--- config.mk ---
export PLATFORM = asap7
export DESIGN_NAME = transmitter
export DESIGN_NICKNAME = d
export VERILOG_FILES = /design/src/rtl/defines.sv /design/src/rtl/bridge_pkg.sv /design/src/rtl/tx_fifo.sv /design/src/rtl/transmitter.sv
export SDC_FILE = /design/constraint.sdc
export NUM_CORES = 1
export LEC_CHECK = 0
export ABC_AREA = 1
export BUFFER_PORTS_ARGS = -buffer_cell BUFx2_ASAP7_75t_R
export CAP_MARGIN = 20
export CORE_ASPECT_RATIO = 0.7
export CORE_MARGIN = 1
export CORE_UTILIZATION = 59
export CORNER = TC
export DETAILED_ROUTE_END_ITERATION = 10
export GPL_TIMING_DRIVEN = 0
export PLACE_DENSITY_LB_ADDON = 0.05
export SETUP_SLACK_MARGIN = 10.0
export SYNTH_ARGS = -nofsm -noshare
export SYNTH_HDL_FRONTEND = slang
export SYNTH_HIERARCHICAL = 1
export SYNTH_MINIMUM_KEEP_SIZE = 0
export SYNTH_SLANG_ARGS = --single-unit
--- constraint.sdc ---
# times in ps, capacitances in fF
create_clock -name clk -period 360 [get_ports clk]
set_input_delay 18 -clock clk [delete_from_list [all_inputs] [get_ports clk]]
set_output_delay 18 -clock clk [all_outputs]
set_load 1 [all_outputs]
--- src/rtl/defines.sv ---
// Project-wide defines.
// WIDTH : default data word width for the transmit path.
`ifndef WIDTH
`define WIDTH 8
`endif

--- src/rtl/bridge_pkg.sv ---
// Shared types for the 4-phase bridge.
// tx_state_t : transmitter handshake state.
// Latency/backpressure: n/a (types only).
package bridge_pkg;

  typedef enum logic [1:0] {
    IDLE    = 2'd0,
    REQ_ON  = 2'd1,
    REQ_OFF = 2'd2
  } tx_state_t;

endpackage

--- src/rtl/tx_fifo.sv ---
// Purpose: small synchronous FIFO holding words waiting for the link.
// Latency: a pushed word is visible on rd_data (head, unregistered) after one edge.
// Backpressure: push while full is dropped; pop while empty is ignored.
// Ports: clk, rst (sync, active-low flush), wr_en/wr_data (push),
//        rd_en/rd_data (pop / head word), full, empty.
module tx_fifo #(
  parameter int WIDTH = 8,
  parameter int DEPTH = 4
) (
  input  logic             clk,
  input  logic             rst,
  input  logic             wr_en,
  input  logic [WIDTH-1:0] wr_data,
  input  logic             rd_en,
  output logic [WIDTH-1:0] rd_data,
  output logic             full,
  output logic             empty
);

  localparam int AW = $clog2(DEPTH);
  localparam logic [AW:0] FULL_CNT = (AW+1)'(DEPTH);

  logic [WIDTH-1:0] mem [DEPTH];
  logic [AW-1:0]    wr_ptr;
  logic [AW-1:0]    rd_ptr;
  logic [AW:0]      count;
  logic             push;
  logic             pop;

  // Full is evaluated before any same-cycle pop, so a push while full is
  // dropped even when the head leaves in the same cycle.
  assign push    = wr_en && !full;
  assign pop     = rd_en && !empty;
  assign full    = (count == FULL_CNT);
  assign empty   = (count == '0);
  assign rd_data = mem[rd_ptr];

  // Storage needs no reset; occupancy alone decides what is valid.
  always_ff @(posedge clk) begin
    if (push) begin
      mem[wr_ptr] <= wr_data;
    end
  end

  // Pointers are AW bits wide, so they wrap modulo DEPTH on their own.
  always_ff @(posedge clk) begin
    if (!rst) begin
      wr_ptr <= '0;
      rd_ptr <= '0;
      count  <= '0;
    end else begin
      if (push) wr_ptr <= wr_ptr + 1'b1;
      if (pop)  rd_ptr <= rd_ptr + 1'b1;
      case ({push, pop})
        2'b10:   count <= count + 1'b1;
        2'b01:   count <= count - 1'b1;
        default: count <= count;
      endcase
    end
  end

endmodule

--- src/rtl/transmitter.sv ---
// Purpose: drains the local FIFO onto a 4-phase req/ack link, one word per handshake.
// Latency: word pushed into an empty FIFO at edge k raises req after edge k+1; 5 cycles/word min.
// Backpressure: waits indefinitely on ack; FIFO full drops further pushes.
// Ports: clk, rst (sync, active-low), en (allow launch), wr_en/wr_data (push),
//        full/empty (FIFO status), req/ack (link handshake), data_out (link word),
//        busy (handshake in progress), done (1-cycle per transfer), tx_cnt (transfers).
`ifndef WIDTH
`define WIDTH 8
`endif

module transmitter
  import bridge_pkg::*;
#(
  parameter int WIDTH = `WIDTH,
  parameter int DEPTH = 4
) (
  input  logic             clk,
  input  logic             rst,
  input  logic             en,
  input  logic             wr_en,
  input  logic [WIDTH-1:0] wr_data,
  output logic             full,
  output logic             empty,
  output logic             req,
  input  logic             ack,
  output logic [WIDTH-1:0] data_out,
  output logic             busy,
  output logic             done,
  output logic [15:0]      tx_cnt
);

  tx_state_t        state;
  logic             fifo_rd_en;
  logic [WIDTH-1:0] fifo_rd_data;

  // Pop only on the launching edge; the head word is captured into data_out
  // on that same edge so the link word is stable for the whole handshake.
  assign fifo_rd_en = (state == IDLE) && en && !empty;

  tx_fifo #(
    .WIDTH (WIDTH),
    .DEPTH (DEPTH)
  ) u_fifo (
    .clk     (clk),
    .rst     (rst),
    .wr_en   (wr_en),
    .wr_data (wr_data),
    .rd_en   (fifo_rd_en),
    .rd_data (fifo_rd_data),
    .full    (full),
    .empty   (empty)
  );

  // req and busy are registered alongside state, so ack never reaches req
  // combinationally. en is only consulted in IDLE: dropping it mid-transfer
  // lets the current handshake finish.
  always_ff @(posedge clk) begin
    if (!rst) begin
      state    <= IDLE;
      req      <= 1'b0;
      busy     <= 1'b0;
      done     <= 1'b0;
      data_out <= '0;
      tx_cnt   <= '0;
    end else begin
      done <= 1'b0;
      case (state)
        IDLE: begin
          if (fifo_rd_en) begin
            state    <= REQ_ON;
            req      <= 1'b1;
            busy     <= 1'b1;
            data_out <= fifo_rd_data;
          end
        end
        REQ_ON: begin
          if (ack) begin
            state <= REQ_OFF;
            req   <= 1'b0;
          end
        end
        REQ_OFF: begin
          if (!ack) begin
            state  <= IDLE;
            busy   <= 1'b0;
            done   <= 1'b1;
            tx_cnt <= tx_cnt + 16'd1;  // wraps 0xFFFF -> 0x0000
          end
        end
        default: begin
          state <= IDLE;
          req   <= 1'b0;
          busy  <= 1'b0;
        end
      endcase
    end
  end

endmodule

---- After elaboration in Yosys (flattened, before gate mapping) ----
Memories as Yosys holds them, arrays and structs flattened. A register that Yosys moved wholly into a read port is not among the register bits.
Index checks and enable logic that the tools add are counted.
cells by class
  bitwise operators ....................... 3
  reductions and logical operators ........ 16
  eq/ne operators ......................... 8
  add/sub/neg operators ................... 5
  mux-type cells .......................... 13
operators by type and width
  operator                                                            count
  16-bit by 1-bit adder with 16-bit output, second input constant     1
  3-bit AND reduction                                                 3
  1-bit 2-to-1 mux                                                    6
  2-bit 2-to-1 mux                                                    3
  1-bit one-hot mux with 3 select lines                               2
  2-bit one-hot mux with 3 select lines                               1
  3-bit one-hot mux with 2 select lines                               1
  2-bit AND reduction                                                 3
  2-bit by 1-bit adder with 2-bit output, second input constant       2
  2-bit by 1-bit == test with 1-bit output, second input constant     2
  2-bit == test, second input constant                                2
  1-bit logical AND                                                   4
  2-bit != test, second input constant                                2
  3-bit by 1-bit adder with 3-bit output, second input constant       1
  3-bit == test, second input constant                                1
  1-bit zero test                                                     3
  3-bit zero test                                                     1
  1-bit inverter                                                      3
  3-bit by 1-bit subtractor with 3-bit output, second input constant  1
  2-bit zero test                                                     1
  2-bit by 1-bit != test with 1-bit output, second input constant     1
  2-bit nonzero test                                                  1
storage, ports and cells
  flip-flop bits (word level) ............. 28
  input port bits ......................... 13
  memories ................................ 1
  output and inout port bits .............. 29
  RAM bits ................................ 32
memory list
  name        depth  width  read ports  clocked after memory_dff  wr ports  RTL line       RTL
  u_fifo.mem  4      8      1           1                         1         tx_fifo.sv:23  logic [WIDTH-1:0] mem [DEPTH];

---- Logic depth before layout (Yosys ltp) ----
Gate-level depths: netlist of run 1.
  word-level depth ........................ 6
  gate-level depth with buffers ........... 12
  gate-level depth less buffers ........... 11

---- By module ----
The synthesis of run 1 kept the hierarchy.
modules (own cells, without submodules)
  module       times used  cells each  area an instance (um^2)
  tx_fifo      1           205         28.008
  transmitter  1           179         22.745

---- Worst setup path before layout of run 1 ----
OpenSTA, ideal clock, no wires.
  kind .................................... register to register
  start point ............................. register u_fifo.count[2]
  end point ............................... register u_fifo.count[0]
  library setup time ...................... 20.8 ps
  stages on the path, launching flop included .. 11
  period minus slack after synthesis ...... 315.0 ps
  setup slack ............................. 45.0 ps
  buffers on the path ..................... 1
  arrival ................................. 294.2 ps
  path through ............................ DFFHQNx1 INVx2 NOR2x1 INVx1 NAND3x2 INVx3 BUFx6f OAI21x1 XOR2x2 OAI21x1 AOI21x1
between the ends
  longest elaborated chain between the ends .. 6
  elaborated cells between the ends (all ways) .. 11
ends and longest elaborated chain
  element                                                                      RTL line           RTL
  start, declared                                                              tx_fifo.sv:26      logic [AW:0] count;
  start signal, assigned                                                       tx_fifo.sv:55      2'b10: count <= count + 1'b1;
  start signal, assigned                                                       tx_fifo.sv:56      2'b01: count <= count - 1'b1;
  start signal, assigned                                                       tx_fifo.sv:57      default: count <= count;
  3-bit zero test (*)                                                          tx_fifo.sv:35      assign empty = (count == '0);
  net empty                                                                    transmitter.sv:23  output logic empty,
  1-bit zero test (*)                                                          transmitter.sv:38  assign fifo_rd_en = (state == IDLE) && en && !empty;
  1-bit logical AND (*)                                                        transmitter.sv:38
  net fifo_rd_en                                                               transmitter.sv:33  logic fifo_rd_en;
  1-bit logical AND (*)                                                        tx_fifo.sv:33      assign pop = rd_en && !empty;
  2-bit by 1-bit == test with 1-bit output or 2-bit == test (tied branches)    tx_fifo.sv:54      case ({push, pop})
  3-bit one-hot mux with 2 select lines or 2-bit nonzero test (tied branches)  -
Mark *: on every way through the listed nets, which the timed path passes. The rest lies on a longest branch.
A chain may end at the register's enable or synchronous reset.

==> results of run 1 <==
==> flip-flops by register name (all words and copies together) (netlist names), named ones only <==
| name | count |
|---|---|
| u_fifo/mem | 32 |
| tx_cnt | 16 |
| data_out | 8 |
| u_fifo/count | 3 |
| state | 2 |
| u_fifo/rd_ptr | 2 |
| u_fifo/wr_ptr | 2 |
| busy | 1 |
| done | 1 |
| req | 1 |
==> per-layer routing <==
metal / GRT usage (%) / vias up / part of all wire, % / routed length [um]
M1: - / 1391 / - / -
M2: 22.0 / 1828 / 44 / 391
M3: 14.9 / 144 / 44 / 385
M4: 3.58 / 35 / 9.0 / 79
M5: 2.37 / 0 / 2.8 / 25
M6: 0 / 0 / 0 / 0
M7: 0 / - / 0 / 0
==> worst paths after layout <==
check,slack [ps],depth (start not counted),start,end
worst max-delay path,39,10,u_fifo/count[2],flip-flop
worst min-delay path,3,3,en,busy
worst max register to register,39,10,u_fifo/count[2],flip-flop
worst min register to register,65,2,u_fifo/mem[3][6],u_fifo/mem[3][6]
==> power by group <==
group / leakage, nW / switching, mW / internal (mW)
clock network: 3.09 / 0.0800 / 0.121
logic: 35.9 / 0.0913 / 0.113
registers: 15.6 / 0.0332 / 0.311
==> cell families after synthesis <==
| group | after synthesis | share of synthesized area, % |
|---|---|---|
| AOI/OAI and AO/OA | 120 | 24.2 |
| xor gates and xnor gates | 1 | 0.316 |
| buffers and inverters | 64 | 8.99 |
| DFF | 70 | 40.2 |
| and+or+nand+nor | 129 | 26.3 |
==> stage by stage <==
stage | hold slack, ps | instances
after floorplan | 28.8 | 384
after global placement | 50.4 | 481
after detailed placement | 50.6 | 481
after CTS | 2.80 | 514
after global routing | 2.66 | 519
final | 3.04 | 519
==> cells in the final DEF, fill, tap and decap left out, types with 8 or more instances in the layout <==
cell type	netlist	routed
DFFHQNx1	70	70
BUFx2	8	68
OA21x2	54	54
NAND2x1	53	53
INVx1	42	42
AO21x1	39	39
NOR2x1	24	24
OAI21x1	15	15
AND2x2	12	12
BUFx4	0	9
NAND3x1	8	8
AOI21x1	8	8
AND3x1	8	8
==> critical path, delay by kind of cell, from the launching register on <==
kind,cells,cell delay [ps]
buffers and inverters,5,111
AO/OA/AOI/OAI,1,19
flip-flops,1,69
AND/OR/NAND/NOR,4,100
==> area by class of cell <==
| class | count | area [um^2] |
|---|---|---|
| fill | 437 | 23.9 |
| buffer | 17 | 2.36 |
| sequential | 70 | 20.4 |
| inverter | 47 | 2.20 |
| tap | 56 | 1.63 |
| timing repair buffer | 64 | 4.74 |
| multi-input combinational | 250 | 25.8 |
| clock buffer | 15 | 2.25 |
==> timing repair <==
item / 4_1_cts / 5_1_grt
setup buffers: 0 / 5
hold endpoints to repair: 36 / 0
resized for setup: 0 / 0
hold buffers: 18 / 0
setup endpoints to repair: 0 / 3
==> flow_metrics.tcl, run 1 <==
set metrics [dict create \
    clock_latency_ps 63 \
    crit_path_max_incr_delay_ps 69 \
    yosysWarnings 33 \
    port_buffers 41 \
    fin_crit_ps 321 \
    crit_path_cell_trace "INVx2 > NOR2x1 > INVx1 > NAND3x2 > INVx3 > BUFx6f > OAI21x1 > BUFx3 > OR3x1 > AND3x1" \
    power.density_nw_per_um2 12600 \
    critPathLaunchType "flip-flop" \
    finalClockSkew_ps 3.99 \
    grt_max_degree 12 \
    synthArstFlopShare_pct 0 \
    yosysTopAreaCellShare_pct 40.2 \
    overflow 0 \
    cp.arrival_ps 369 \
    vdd_ir_drop_max_uv 6030 \
    synth.area.top_cells "DFFHQNx1 40%, OA21x2 11%, NAND2x1 9.1%" \
    grtUsageTotal_pct 8.69 \
    finalInstanceArea_um2 59.4 \
    ys_ff_latch 70 \
    ys.flop_type "DFFHQNx1" \
    p_leak_nw 54.6 \
    fmax_ghz 3.12 \
    setup_ws_ps 39.2 \
    cts_sinks 70 \
    start_util_pct 60.9 \
    wl_per_cell_um 1.70 \
    cts.reportedPaths.clkPinSlew_ps 23 \
    hp-class "input pin to flip-flop" \
    setup_viol_count_final 0 \
    layout.core_utilization_pct 71.3 \
    slew_violations 0 \
    tns_ps 0 \
    synth_commonest_cells "70 x DFFHQNx1, 54 x OA21x2, 53 x NAND2x1" \
    coreArea_um2 83.3 \
    htreeDepth 3 \
    num_rows 28 \
    dieArea_um2 128 \
    drt_wl_total_um 880 \
    dr.pass1.iters 3 \
    status "finished clean" \
    die_width_um 13.1 \
    drt-initial-drc-count 39 \
    cts_tree "built" \
    synth_fp_nets 397 \
    pre_cts_ws_ps 16.6 \
    dp_hpwl_um 631 \
    viasPerCell 6.55 \
    die_height_um 9.76 \
    synthCells 384 \
    fin_crit_sh_pct 89.1 \
    ys_seq_area_share_pct 40.2 \
    synth_area_leader_cell "DFFHQNx1" \
    cp_max_fo 11 \
    drive_above_1_share_pct 39.5 \
    synth_cell_type_count 27 \
    gp_congestion 0.598 \
    grt_pass1_wl_um 1410 \
    dpl-instance-area_um2 55.4 \
    rsz0062_at_grt "false" \
    critPathKind "flip-flop to flip-flop" \
    crit_required_ps 409 \
    nets 472 \
    via_count 3398 \
    critPathSlowestCell "DFFHQNx1" \
    drc 0 \
    drv_cap 0 \
    yosysMostFrequentCell "DFFHQNx1" \
    grt_pass1_vias 3026 \
    num_io_pins 42 \
    relSlewSlack_pct 71.4 \
    synth_area_um2 50.8 \
    area_delta_synth_final_pct 17.0 \
    max_slew.worst_pin.slew_ps 91.5 \
    diodes 0 \
    total_power_uw 750 \
    postRouteAntennaNets 0 \
    clk_path_buf_depth 2 \
    cts_root_buf "BUFx4" \
    finalHoldViolCount 0 \
    numCtsBuffers 9 \
    syn_avg_cell_area_um2 0.132 \
    crit_path_end_kind "flip-flop" \
]
(Power assumes the default switching activity.)
==> run 2, diff against run 1 <==
- CTS_BUF_LIST: unset -> BUFx16f_ASAP7_75t_R
- clock period: 360 -> 335 ps (I/O delays scaled with it)
==> run 2 against run 1 <==
Global-route usage barely moved. Final area rose by 1.2%. Die area did not move. Flip-flop and latch count did not move. Clock skew fell by 0.30 ps.
==> flow_metrics.tcl, run 2 (synthesized netlist as in run 1, its figures left out) <==
set metrics [dict create \
    drv_cap 0 \
    nets 464 \
    fin_crit_ps 308 \
    grtUsageTotal_pct 8.71 \
    start_util_pct 60.9 \
    wl_per_cell_um 1.73 \
    relSlewSlack_pct 71.8 \
    n_fill_cell 421 \
    area_delta_synth_final_pct 18.4 \
    gp_congestion 0.598 \
    p_int_uw 671 \
    drt-initial-drc-count 19 \
    max_slew.worst_pin.slew_ps 90.3 \
    cp_max_fo 11 \
    numCtsBuffers 9 \
    vdd_ir_drop_max_uv 10100 \
    cts.reportedPaths.clkPinSlew_ps 10 \
    drive_above_1_share_pct 38.2 \
    reg2reg_depth 10 \
    min_to "u_fifo/mem[0][3]" \
    die_height_um 9.76 \
    largest_reg_flops 32 \
    grt_pass1_vias 2992 \
    final_cell_mix "70 x DFFHQNx1, 56 x BUFx2, 54 x OA21x2" \
    dp_hpwl_um 631 \
    overflow 0 \
    fmax_ghz 3.24 \
    min-delay-start "wr_data[3]" \
    tns_ps 0 \
    p_leak_nw 56.4 \
    layout_commonest_cell "DFFHQNx1" \
    drc 0 \
    largestRegisters "u_fifo/mem: 32 flops, tx_cnt: 16 flops, data_out: 8 flops" \
    cp.arrival_ps 340 \
    critPathLaunchType "flip-flop" \
    cts_tree "built" \
    cts_sinks 70 \
    grt_pass1_wl_um 1410 \
    clock_latency_ps 48 \
    grt_max_degree 12 \
    p_sw_uw 241 \
    regToRegSetupSlack_ps 27 \
    viasPerCell 6.64 \
    finalInstanceArea_um2 60.1 \
    drt_wl_total_um 886 \
    hp-class "input pin to flip-flop" \
    worstReg2RegStart "u_fifo/count[0]" \
    fin_crit_sh_pct 92.0 \
    finalClockSkew_ps 3.69 \
    p_clk_share_pct 34.4 \
    coreArea_um2 83.3 \
    via_count 3392 \
    cts_root_buf "BUFx16f" \
    critPathKind "flip-flop to flip-flop" \
    dr.pass1.iters 3 \
    combPwrFrac_pct 24.5 \
    holdPathStages 2 \
    dpl-instance-area_um2 55.4 \
    finalHoldViolCount 0 \
    die_width_um 13.1 \
    num_io_pins 42 \
    clk_path_buf_depth 2 \
    seq_power_share_pct 41.1 \
    port_buffers 41 \
    status "finished clean" \
    setup_viol_count_final 0 \
    switching_share_pct 26.5 \
    rsz0062_at_grt "false" \
    diodes 0 \
    crit_required_ps 367 \
    cts_resized 0 \
    num_rows 28 \
    htreeDepth 3 \
    dieArea_um2 128 \
    layout.core_utilization_pct 72.1 \
    power.density_nw_per_um2 15200 \
    postRouteAntennaNets 0 \
    slew_violations 0 \
    largest-register "u_fifo/mem" \
    crit_path_end_kind "flip-flop" \
]
[run 2: changes by cell type in the layout (fill, tap and decap cells not counted), sizes merged]
cell,before,now
BUF,96,83
INV,47,52
[run 2: through the flow]
step	setup WS [ps]	power, mW	hold WS [ps]	std cells
2_1_floorplan	20.0	0.559	27.6	384
4_1_cts	10.7	0.907	0.143	503
3_3_place_gp	-7.08	0.590	49.1	481
6_report	26.6	0.912	1.36	511
5_1_grt	15.1	0.938	0.712	511
3_5_place_dp	-8.37	0.592	49.3	481
[run 2: layout make-up]
cell class	instances	area, um^2	share of cell area (%)
Buffer	17	2.36	3.93
Clock buffer	10	3.21	5.34
Clock inverter	5	0.277	0.461
Inverter	47	2.20	3.67
Multi-Input combinational cell	250	25.8	42.9
Sequential cell	70	20.4	34.0
Tap cell	56	1.63	2.72
Timing Repair Buffer	56	4.20	6.99
[run 2: worst max path at each step]
stage / cells after the start / endpoint / slack (ps) / from
after CTS: 10 / flip-flop / 11 / u_fifo/count[2]
after global routing: 10 / flip-flop / 15 / u_fifo/count[0]
final: 10 / flip-flop / 27 / u_fifo/count[0]
after global placement: 10 / u_fifo/count[0] / -7 / u_fifo/count[2]
after detailed placement: 11 / u_fifo/count[2] / -8 / u_fifo/count[2]
after floorplan: 10 / u_fifo/count[0] / 20 / u_fifo/count[2]
[run 2: worst max-delay path: stages (launching register included)]
cell,delay [ps]
DFFHQNx1,67
NAND2x2,29
NOR2x1,18
INVx1,21
NAND3x2,19
INVx3,12
BUFx6f,21
OAI21x1,23
BUFx3,32
OAI21x1,15
AND3x1,29
[run 2: repair_timing]
item / 4_1_cts / 5_1_grt
setup endpoints to repair: 3 / 7
setup buffers: 1 / 7
endpoints found under the hold margin: 23 / 2
hold buffers: 6 / 1
pin swaps: 0 / 2
[run 2: power groups by stage]
stage | Combinational (mW) | Clock [mW] | Sequential [mW]
floorplan | 0.182 | 0 | 0.378
global placement | 0.210 | 0 | 0.381
detailed placement | 0.211 | 0 | 0.381
CTS | 0.215 | 0.316 | 0.376
global route | 0.234 | 0.326 | 0.377
finish | 0.224 | 0.314 | 0.375
[run 2: per-layer routing]
metal	global-route usage [%]	wire length (um)	vias up
M1	-	-	1375
M6	0	0	0
M4	4.06	88	34
M2	22.0	387	1818
M7	0	0	-
M3	15.0	386	165
M5	2.02	23	0
==> run 3, diff against run 2 <==
- ABC_AREA: 1 -> unset
==> run 3 against run 2 <==
First-iteration DRC count rose to 4.9 times the previous value. Highest routed layer unchanged. Combinational power down 23%. Sequential share of layout area up 1.6 points. Power down 7.8%. Hold slack better by 0.50 ps. Fmax down 1.9%.
==> flow_metrics.tcl, run 3 <==
set metrics [dict create \
    crit_required_ps 374 \
    diodes 0 \
    coreArea_um2 78.3 \
    largestRegisters "u_fifo/mem: 32 flops, tx_cnt: 16 flops, data_out: 8 flops" \
    slew_violations 0 \
    num_rows 27 \
    rsz0062_at_grt "false" \
    cts_root_buf "BUFx16f" \
    r2r_end "u_fifo/rd_ptr[1]" \
    tns_ps 0 \
    critPathKind "flip-flop to flip-flop" \
    drt-initial-drc-count 94 \
    yosysWarnings 33 \
    synth_fp_nets 390 \
    syn_avg_cell_area_um2 0.128 \
    dieArea_um2 123 \
    finalClockSkew_ps 5.47 \
    power.density_nw_per_um2 14600 \
    crit_path_end_kind "flip-flop" \
    drive_above_1_share_pct 41.3 \
    num_io_pins 42 \
    port_buffers 41 \
    cp_max_fo 13 \
    grt_pass1_vias 2952 \
    min-delay-start "wr_data[5]" \
    fin_crit_sh_pct 93.8 \
    dp_hpwl_um 616 \
    p_leak_nw 57.3 \
    min_to "u_fifo/mem[3][5]" \
    ys_ff_latch 70 \
    drt_wl_total_um 848 \
    whs_ps 1.86 \
    cts_tree "built" \
    postRouteAntennaNets 0 \
    hp-class "input pin to flip-flop" \
    fmax_ghz 3.18 \
    clk_path_buf_depth 2 \
    synth.area.top_cells "DFFHQNx1 42%, INVx1 5.7%, AND3x1 5.2%" \
    synthArstFlopShare_pct 0 \
    layout_commonest_cell "DFFHQNx1" \
    finalInstanceArea_um2 57.5 \
    wl_per_cell_um 1.70 \
    ys_seq_area_share_pct 42.2 \
    dr_wl_m3_um 344 \
    synth_area_um2 48.3 \
    drc 0 \
    final_cells 500 \
    total_power_uw 841 \
    relSlewSlack_pct 80.7 \
    wl_m2_um 369 \
    via_count 3328 \
    largest-register "u_fifo/mem" \
    holdPathStages 2 \
    viasPerCell 6.66 \
    worstReg2RegStart "u_fifo/count[0]" \
    vdd_ir_drop_max_uv 7420 \
    status "finished clean" \
    cts.reportedPaths.clkPinSlew_ps 11 \
    dpl-instance-area_um2 53.0 \
    final_cell_mix "68 x DFFHQNx1, 64 x INVx1, 56 x BUFx2" \
    setup_viol_count_final 0 \
    cts_sinks 70 \
    synth_cell_type_count 32 \
    ys.flop_type "DFFHQNx1" \
    numCtsBuffers 9 \
    placedCellCount 472 \
    yosysMostFrequentCell "DFFHQNx1" \
    finalHoldViolCount 0 \
    cp.arrival_ps 354 \
    max_slew.worst_pin.slew_ps 61.8 \
    start_util_pct 61.7 \
    drv_cap 0 \
    synthCells 377 \
    grtUsageTotal_pct 8.86 \
    regToRegSetupSlack_ps 21 \
    clock_latency_ps 48 \
    dr.pass1.iters 5 \
    grt_pass1_wl_um 1370 \
    fin_crit_ps 314 \
    largest_reg_flops 32 \
    critPathLaunchType "flip-flop" \
    yosysTopAreaCellShare_pct 42.2 \
    pre_cts_ws_ps -6.62 \
    wl_m4_um 107 \
    htreeDepth 3 \
    setup_ws_ps 20.8 \
    area_delta_synth_final_pct 19.0 \
    synth_area_leader_cell "DFFHQNx1" \
    overflow 0 \
    die_width_um 12.8 \
    nets 454 \
    grt_max_degree 14 \
    layout.core_utilization_pct 73.4 \
    gp_congestion 0.615 \
    reg2reg_depth 9 \
    synth_commonest_cells "70 x DFFHQNx1, 63 x INVx1, 29 x AND3x1" \
    die_height_um 9.57 \
]
-- run 3: power by group --
group,leakage (nW),internal [mW],switching [mW]
Clock,5.40,0.208,0.107
Combinational,36.1,0.101,0.0706
Sequential,15.8,0.328,0.0262
Total,57.3,0.637,0.204
-- run 3: final cells by class --
type | instances | area (um^2)
inverter | 65 | 2.93
tap | 54 | 1.57
multi-input combinational | 221 | 22.2
fill | 407 | 20.8
clock buffer | 10 | 3.21
clock inverter | 6 | 0.335
buffer | 21 | 2.84
sequential | 70 | 20.4
timing repair buffer | 53 | 3.92
-- run 3: repair_timing --
item,CTS,global route
pin swaps,1,1
endpoints found under the setup margin,4,2
endpoints found under the hold margin,8,1
setup buffers,3,1
gates cloned,0,0
hold buffers,7,1
resized for setup,2,0
-- run 3: worst max-delay path, cell delays in order, from the launching register on --
cell and delay, ps:
DFFHQNx2 61, AND3x1 24, BUFx6f 20, OR4x2 49
INVx2 14, BUFx6f 23, INVx1 21, OR3x1 40
XOR2x1 29, AND2x4 21
-- run 3: how the worst max path moves through the flow --
stage	slack, ps	end	start
after floorplan	13	flip-flop	u_fifo/count[0]
after global placement	-5	u_fifo/rd_ptr[1]	u_fifo/count[0]
after detailed placement	-7	u_fifo/rd_ptr[1]	u_fifo/count[0]
after CTS	22	u_fifo/rd_ptr[1]	u_fifo/count[0]
after global routing	15	u_fifo/rd_ptr[1]	u_fifo/count[0]
final	21	u_fifo/rd_ptr[1]	u_fifo/count[0]
-- run 3: logic make-up after synthesis --
group / count (synthesis) / share of synthesized area [%]
flip-flops: 70 / 42.2
XOR/XNOR: 14 / 4.83
buffers and inverters: 86 / 11.8
AND/OR/NAND/NOR: 124 / 23.6
AO/OA/AOI/OAI: 83 / 17.6
-- run 3: metal layers --
layer,GRT usage (%),vias to the layer above,share of wire (%)
M3,14.6,217,41
M7,0,-,0
M5,2.98,0,3.2
M6,0,0,0
M2,22.3,1738,44
M1,-,1341,-
M4,3.82,32,13
